## config.mk

```make
export PLATFORM = ihp-sg13g2
export DESIGN_NAME = spw_link_timer
export DESIGN_NICKNAME = d
export VERILOG_FILES = /design/src/rtl/spw_link_timer.sv
export SDC_FILE = /design/constraint.sdc
export NUM_CORES = 1
export LEC_CHECK = 0
export BUFFER_PORTS_ARGS = -buffer_cell sg13g2_buf_2
export CAP_MARGIN = 20
export CORE_ASPECT_RATIO = 2
export CORE_UTILIZATION = 57
export DETAILED_ROUTE_END_ITERATION = 7
export PLACE_DENSITY = 0.78
export SYNTH_ARGS = -nofsm -noshare
export SYNTH_HDL_FRONTEND = slang
export SYNTH_SLANG_ARGS = --single-unit
export TNS_END_PERCENT = 20
```

## constraint.sdc

```tcl
create_clock -name CLOCK -period 1.5 [get_ports CLOCK]
set_clock_uncertainty 0.1 [all_clocks]
set_input_delay 0.3 -clock CLOCK [delete_from_list [all_inputs] [get_ports CLOCK]]
set_output_delay 0.3 -clock CLOCK [all_outputs]
set_load 0.01 [all_outputs]
```

## src/rtl/spw_link_timer.sv

```systemverilog
// SpaceWire link-FSM timer: prescaled after64/after128 timeouts with run-time thresholds.
// Defining SPW_DISC_TIMER_EN adds the disconnect watchdog (rx_activity in, disconnect out).
module spw_link_timer #(
  parameter int CNT_W     = 12,
  parameter int PRESC_W   = 4,
  parameter int PRESC_DIV = 1,
  parameter int T_SHORT   = 1280,
  parameter int T_LONG    = 2560,
  parameter int PERIODIC  = 1
`ifdef SPW_DISC_TIMER_EN
  ,
  parameter int DISC_W    = 8,
  parameter int DISC_CNT  = 85
`endif
) (
  input  logic             CLOCK,
  input  logic             RESETn,
  input  logic             enableTimer,
  input  logic             restart,
  input  logic             cfg_load,
  input  logic [CNT_W-1:0] cfg_short,
  input  logic [CNT_W-1:0] cfg_long,
`ifdef SPW_DISC_TIMER_EN
  input  logic             rx_activity,
  output logic             disconnect,
`endif
  output logic             after64,
  output logic             after128,
  output logic             expired,
  output logic             cfg_err,
  output logic [CNT_W-1:0] count
);

  localparam logic [CNT_W-1:0]   CNT_ZERO    = {CNT_W{1'b0}};
  localparam logic [CNT_W-1:0]   CNT_ONE     = CNT_W'(32'd1);
  localparam logic [CNT_W-1:0]   T_SHORT_C   = CNT_W'(T_SHORT);
  localparam logic [CNT_W-1:0]   T_LONG_C    = CNT_W'(T_LONG);
  localparam logic [PRESC_W-1:0] PRESC_ZERO  = {PRESC_W{1'b0}};
  localparam logic [PRESC_W-1:0] PRESC_ONE   = PRESC_W'(32'd1);
  localparam logic [PRESC_W-1:0] PRESC_LAST  = PRESC_W'(PRESC_DIV - 32'sd1);
  localparam bit                 ONE_SHOT    = (PERIODIC == 32'sd0);

  logic [CNT_W-1:0]   cnt_q, cnt_d;
  logic [PRESC_W-1:0] presc_q, presc_d;
  logic [CNT_W-1:0]   thr_short_q, thr_short_d;
  logic [CNT_W-1:0]   thr_long_q, thr_long_d;
  logic               a64_q, a64_d;
  logic               a128_q, a128_d;
  logic               expired_q, expired_d;
  logic               cfg_err_q, cfg_err_d;

  // Next-state: priority is disable > restart > one-shot hold > tick processing.
  always_comb begin
    cnt_d       = cnt_q;
    presc_d     = presc_q;
    thr_short_d = thr_short_q;
    thr_long_d  = thr_long_q;
    a64_d       = 1'b0;
    a128_d      = 1'b0;
    expired_d   = expired_q;
    cfg_err_d   = cfg_err_q;
    if (!enableTimer) begin
      cnt_d     = CNT_ZERO;
      presc_d   = PRESC_ZERO;
      expired_d = 1'b0;
      if (cfg_load) begin
        if (cfg_short < cfg_long) begin
          thr_short_d = cfg_short;
          thr_long_d  = cfg_long;
          cfg_err_d   = 1'b0;
        end else begin
          cfg_err_d   = 1'b1;
        end
      end else begin
        cfg_err_d = cfg_err_q;
      end
    end else if (restart) begin
      cnt_d     = CNT_ZERO;
      presc_d   = PRESC_ZERO;
      expired_d = 1'b0;
    end else if (ONE_SHOT && expired_q) begin
      // One-shot run is finished: freeze the count and emit nothing more.
      cnt_d = cnt_q;
    end else if (presc_q == PRESC_LAST) begin
      presc_d = PRESC_ZERO;
      if (cnt_q == thr_long_q) begin
        a128_d    = 1'b1;
        expired_d = 1'b1;
        cnt_d     = ONE_SHOT ? cnt_q : CNT_ZERO;
      end else if (cnt_q == thr_short_q) begin
        a64_d = 1'b1;
        cnt_d = cnt_q + CNT_ONE;
      end else begin
        cnt_d = cnt_q + CNT_ONE;
      end
    end else begin
      presc_d = presc_q + PRESC_ONE;
    end
  end

  // Timer state registers with synchronous active-low reset.
  always_ff @(posedge CLOCK) begin
    if (!RESETn) begin
      cnt_q       <= CNT_ZERO;
      presc_q     <= PRESC_ZERO;
      thr_short_q <= T_SHORT_C;
      thr_long_q  <= T_LONG_C;
      a64_q       <= 1'b0;
      a128_q      <= 1'b0;
      expired_q   <= 1'b0;
      cfg_err_q   <= 1'b0;
    end else begin
      cnt_q       <= cnt_d;
      presc_q     <= presc_d;
      thr_short_q <= thr_short_d;
      thr_long_q  <= thr_long_d;
      a64_q       <= a64_d;
      a128_q      <= a128_d;
      expired_q   <= expired_d;
      cfg_err_q   <= cfg_err_d;
    end
  end

  assign after64  = a64_q;
  assign after128 = a128_q;
  assign expired  = expired_q;
  assign cfg_err  = cfg_err_q;
  assign count    = cnt_q;

`ifdef SPW_DISC_TIMER_EN
  localparam logic [DISC_W-1:0] DISC_ZERO = {DISC_W{1'b0}};
  localparam logic [DISC_W-1:0] DISC_ONE  = DISC_W'(32'd1);
  localparam logic [DISC_W-1:0] DISC_LAST = DISC_W'(DISC_CNT);

  logic [DISC_W-1:0] disc_cnt_q, disc_cnt_d;
  logic              disc_q, disc_d;

  // Disconnect watchdog: unprescaled, any clear source beats reaching the limit.
  always_comb begin
    disc_cnt_d = disc_cnt_q;
    disc_d     = disc_q;
    if (!enableTimer || restart || rx_activity) begin
      disc_cnt_d = DISC_ZERO;
      disc_d     = 1'b0;
    end else if (disc_cnt_q == DISC_LAST) begin
      disc_cnt_d = disc_cnt_q;
      disc_d     = 1'b1;
    end else begin
      disc_cnt_d = disc_cnt_q + DISC_ONE;
      disc_d     = ((disc_cnt_q + DISC_ONE) == DISC_LAST);
    end
  end

  // Disconnect watchdog registers.
  always_ff @(posedge CLOCK) begin
    if (!RESETn) begin
      disc_cnt_q <= DISC_ZERO;
      disc_q     <= 1'b0;
    end else begin
      disc_cnt_q <= disc_cnt_d;
      disc_q     <= disc_d;
    end
  end

  assign disconnect = disc_q;
`endif

endmodule

```

### Word-level counts from Yosys, hierarchy flattened

Cells that the tools add are included.

| cells by class | value |
|---|---|
| magnitude comparators | 1 |
| divide/modulo/power cells | 0 |
| shift-type cells | 0 |
| multiplexer cells | 4 |
| equal/unequal tests | 2 |
| bitwise operators | 3 |
| $mul | 0 |
| reduce and logical (&&, ||, !) cells | 8 |
| add/sub/neg operators | 2 |

Operators by type and width:

| cell | number |
|---|---|
| $eq A12 B12 Y1 | 2 |
| $add A12 B1 Y12 const B | 1 |
| $lt A12 B12 Y1 | 1 |
| $mux W12 | 1 |
| $reduce_or A4 Y1 | 2 |
| $reduce_or A5 Y1 | 1 |
| $add A4 B1 Y4 const B | 1 |
| $logic_not A4 Y1 | 1 |
| $reduce_and A2 Y1 | 2 |
| $mux W1 | 3 |
| $not A1 Y1 | 3 |
| $reduce_and A3 Y1 | 1 |
| $reduce_or A3 Y1 | 1 |

| word-level totals | value |
|---|---|
| output and inout bits | 16 |
| memories kept | 0 |
| RAM bits | 0 |
| ROM bits | 0 |
| bits of input ports | 29 |
| register bits after elaboration | 44 |
| latch bits | 0 |

### Logic depth before layout (Yosys ltp)

| logic depth | value |
|---|---|
| word-level depth | 3 |
| gate-level depth with buffers | 8 |
| mapped depth without buffers | 6 |

### Worst setup path after synthesis

Ideal clock, no wire load.

| timing | value |
|---|---|
| path kind | input port to flip-flop |
| start point | input port cfg_short[1] |
| end point | register thr_long_q[11] |
| path slack | 0.179 ns |
| data required time | 1.278 ns |
| data arrival time | 1.099 ns |
| stages on the path | 8 |
| setup time | 0.122 ns |
| path through | inv_2 a221oi_1 a221oi_1 nand2b_1 a22oi_1 buf_8 buf_16 mux2_1 |

| between the ends | value |
|---|---|
| cells in the longest elaborated chain, start to end | 2 |

RTL lines:

| element | RTL line | source |
|---|---|---|
| start: declaration | 21 | `input logic [CNT_W-1:0] cfg_short,` |
| $lt A12 B12 Y1 | 67 | `if (cfg_short < cfg_long) begin` |
| $reduce_and A3 Y1 (no source line) | - |  |
| end signal: assignment | 116 | `thr_long_q <= thr_long_d;` |
| end: declaration | 46 | `logic [CNT_W-1:0] thr_long_q, thr_long_d;` |

No other way between the ends.
A chain may end at the register's enable or synchronous reset.

### Final worst setup path

| timing | value |
|---|---|
| start point | register cnt_q[4], in the netlist count[4] |
| end point | register cnt_q[0], in the netlist count[0] |

| between the ends | value |
|---|---|
| cells in the longest elaborated chain, start to end | 2 |

RTL lines:

| element | RTL line | source |
|---|---|---|
| start: declaration | 43 | `logic [CNT_W-1:0] cnt_q, cnt_d;` |
| start signal: assignment | 113 | `cnt_q <= cnt_d;` |
| $eq A12 B12 Y1 | 86 | `if (cnt_q == thr_long_q) begin` |
| $mux W12 | 86 |  |

No other way between the ends.

==> metrics <==
die width 100 um; Layout area overhead 20.1%; pwr/cell area between 400 and 500 nW/um2; Routed WL approximately 8200 um; CP Max Fanout 8; RSZ-0062 raised after global routing no; worst slew pin tran ~0.24 ns; crit path kind flop to flop; Reg2Reg Depth 7; Min-Delay Path Depth 2; most frequent cells in the layout and2_1 (44), dfrbpq_1 (44), tiehi (44), buf_2 (44), buf_1 (35); Worst Setup Start Kind flop; max-fanout violation count 0; CTS sink count 44; die area between 15000 and 20000 um2; H-tree depth 3; largest net degree at the start of global routing 9; Global Route Usage Sum ~7.9%; maxcap violations 0; Mapped Cells around 290; vias in the first global route approximately 2100; final-report setup violation count 0; max_slew headroom ~90%; Worst VDD drop around 0.0038 V; hpwl dp roughly 6900 um; drc violations 0; Initial Util 58.3%; CTS resizes 0; TritonCTS clock tree done; Tightest Hold Check Type primary input to flop; hold-fix buffers at CTS 0; CP startpoint count[4]; die height 165 um; Tcrit/Tclk final around 91%; routability congestion estimate just under 0.5; Leakage around 180 nW; Critical Path End Type flop; Mapped Area 4820 um2; clk slew on worst S/H paths roughly 0.050 ns; # placed instances 397; Max Freq roughly 730 MHz; hold path start RESETn; Clock Tree Root buf_4; Netlist cell types 32; # Taps 0; Max Root-Sink Buffers 2; Routed WL per cell 20.0 um; Worst R2R Start count[4]; WP data arrival around 1.4 ns; Multi-input gate area 2370 um2; TNS Setup 0 ns; fillers 430; Avg Vias per Cell around 5.2; WP data required 1.51 ns; DRT antenna net count 0; Syn Area/Cell about 17 um2; share of layout cells above drive strength 1 about 16%; YS warnings 1; # Post-CTS Setup Buffers 0; fin crit period 1.36 ns; global-route wire length before repair 13600 um; outcome finished clean; Pre-antenna DRT Iters 4; initial antenna violation count 0; Seq cells post-synth between 40 and 50; Core Area approximately 8300 um2; global route overflow 0; non-filler cells, final about 400; sequential area share after synthesis between 40% and 50%; Port Buffers 44; Final Hold Vio Count 0; vias between 2000 and 2500; FF+latch area between 2000 and 2500 um2; antenna cells 0; worst skew pair latency ~0.23 ns; # rows 34; io pins between 40 and 50; number of nets in the layout around 440; CTS buffer count 9; Slew Viols, Final 0; 1st-iter DRT viols between 150 and 200
==> cells in the mapped netlist (all sizes together) <==
cell type / n / area [um2]
and2: 44 / 399
dfrbpq: 44 / 2160
mux2: 25 / 454
nor2: 19 / 138
xnor2: 18 / 261
o21ai: 16 / 145
nand2b: 15 / 136
buf: 14 / 212
inv: 13 / 74.4
nor2b: 13 / 122
a21oi: 11 / 105
xor2: 9 / 131
a22oi: 8 / 86.8
nand2: 7 / 50.8
nand4: 7 / 76.2
nand3: 5 / 45.4
nor3: 5 / 52.6
nor4: 5 / 76.2
a221oi: 2 / 29.0
and3: 2 / 25.4
nand3b: 2 / 25.4
or2: 1 / 9.07
tiehi: 1 / 7.26
==> state kept, by name, summed over array words and instances, names as in the netlist <==
name and flops:
after128 1, after64 1, cfg_err 1, count 12
expired 1, presc_q 4, thr_long_q 12, thr_short_q 12
==> where the power goes <==
part / switching (W) / total (W) / internal, W
registers: 0.0000135 / 0.00163 / 0.00162
clock network: 0.000247 / 0.000475 / 0.000228
logic: 0.0000956 / 0.000215 / 0.000119
==> logic make-up after synthesis <==
logic type,after synthesis,share of synthesized area [%]
AOI/OAI and AO/OA,37,7.60
and+or+nand+nor,125,24.0
xor gates and xnor gates,27,8.14
DFF,44,44.7
buffers and inverters,27,5.95
muxes,25,9.42
other,1,0.151
==> critical path, stage by stage, from the launching register on <==
cell and delay [ns]:
dfrbpq_1 0.24, xnor2_1 0.12, nand4_1 0.18, nor3_2 0.14, buf_1 0.19, nand2b_1 0.12, mux2_1 0.11, nor2_1 0.03
==> per-layer routing <==
metal	vias up	track usage, %	wire length (um)	share of wire, %
Metal5	-	0	3	0.037
Metal4	2	0.643	774	9.4
Metal2	857	24.1	4830	59
Metal1	1198	-	-	-
Metal3	91	8.51	2590	32
==> cell type report <==
| class | instances | share of cell area (%) |
|---|---|---|
| Clock inverter | 4 | 0.376 |
| Clock buffer | 9 | 2.26 |
| Tie cell | 44 | 5.52 |
| Sequential cell | 44 | 37.3 |
| Inverter | 13 | 1.29 |
| Multi-Input combinational cell | 214 | 40.9 |
| Timing Repair Buffer | 82 | 12.4 |
==> path summary, 6_finish.rpt <==
path              slack (ns)       end
setup / recovery        0.14  count[0]
setup reg to reg        0.14  count[0]
hold reg to reg         0.20   expired
hold / removal          0.15   cfg_err
==> per-stage QoR <==
step	cell area [um2]	hold WS (ns)	utilization, %	total power, W	setup slack [ns]
global placement	5630	0.182	68.1	0.00186	-0.0241
floorplan	5130	0.195	-	0.00181	0.179
finish	5780	0.147	70.0	0.00232	0.136
global route	5780	0.121	70.0	0.00242	0.00888
CTS	5780	0.136	70.0	0.00234	0.0748
detailed placement	5630	0.188	68.1	0.00187	-0.0558
Note: power is estimated with default switching activity, not from simulation.
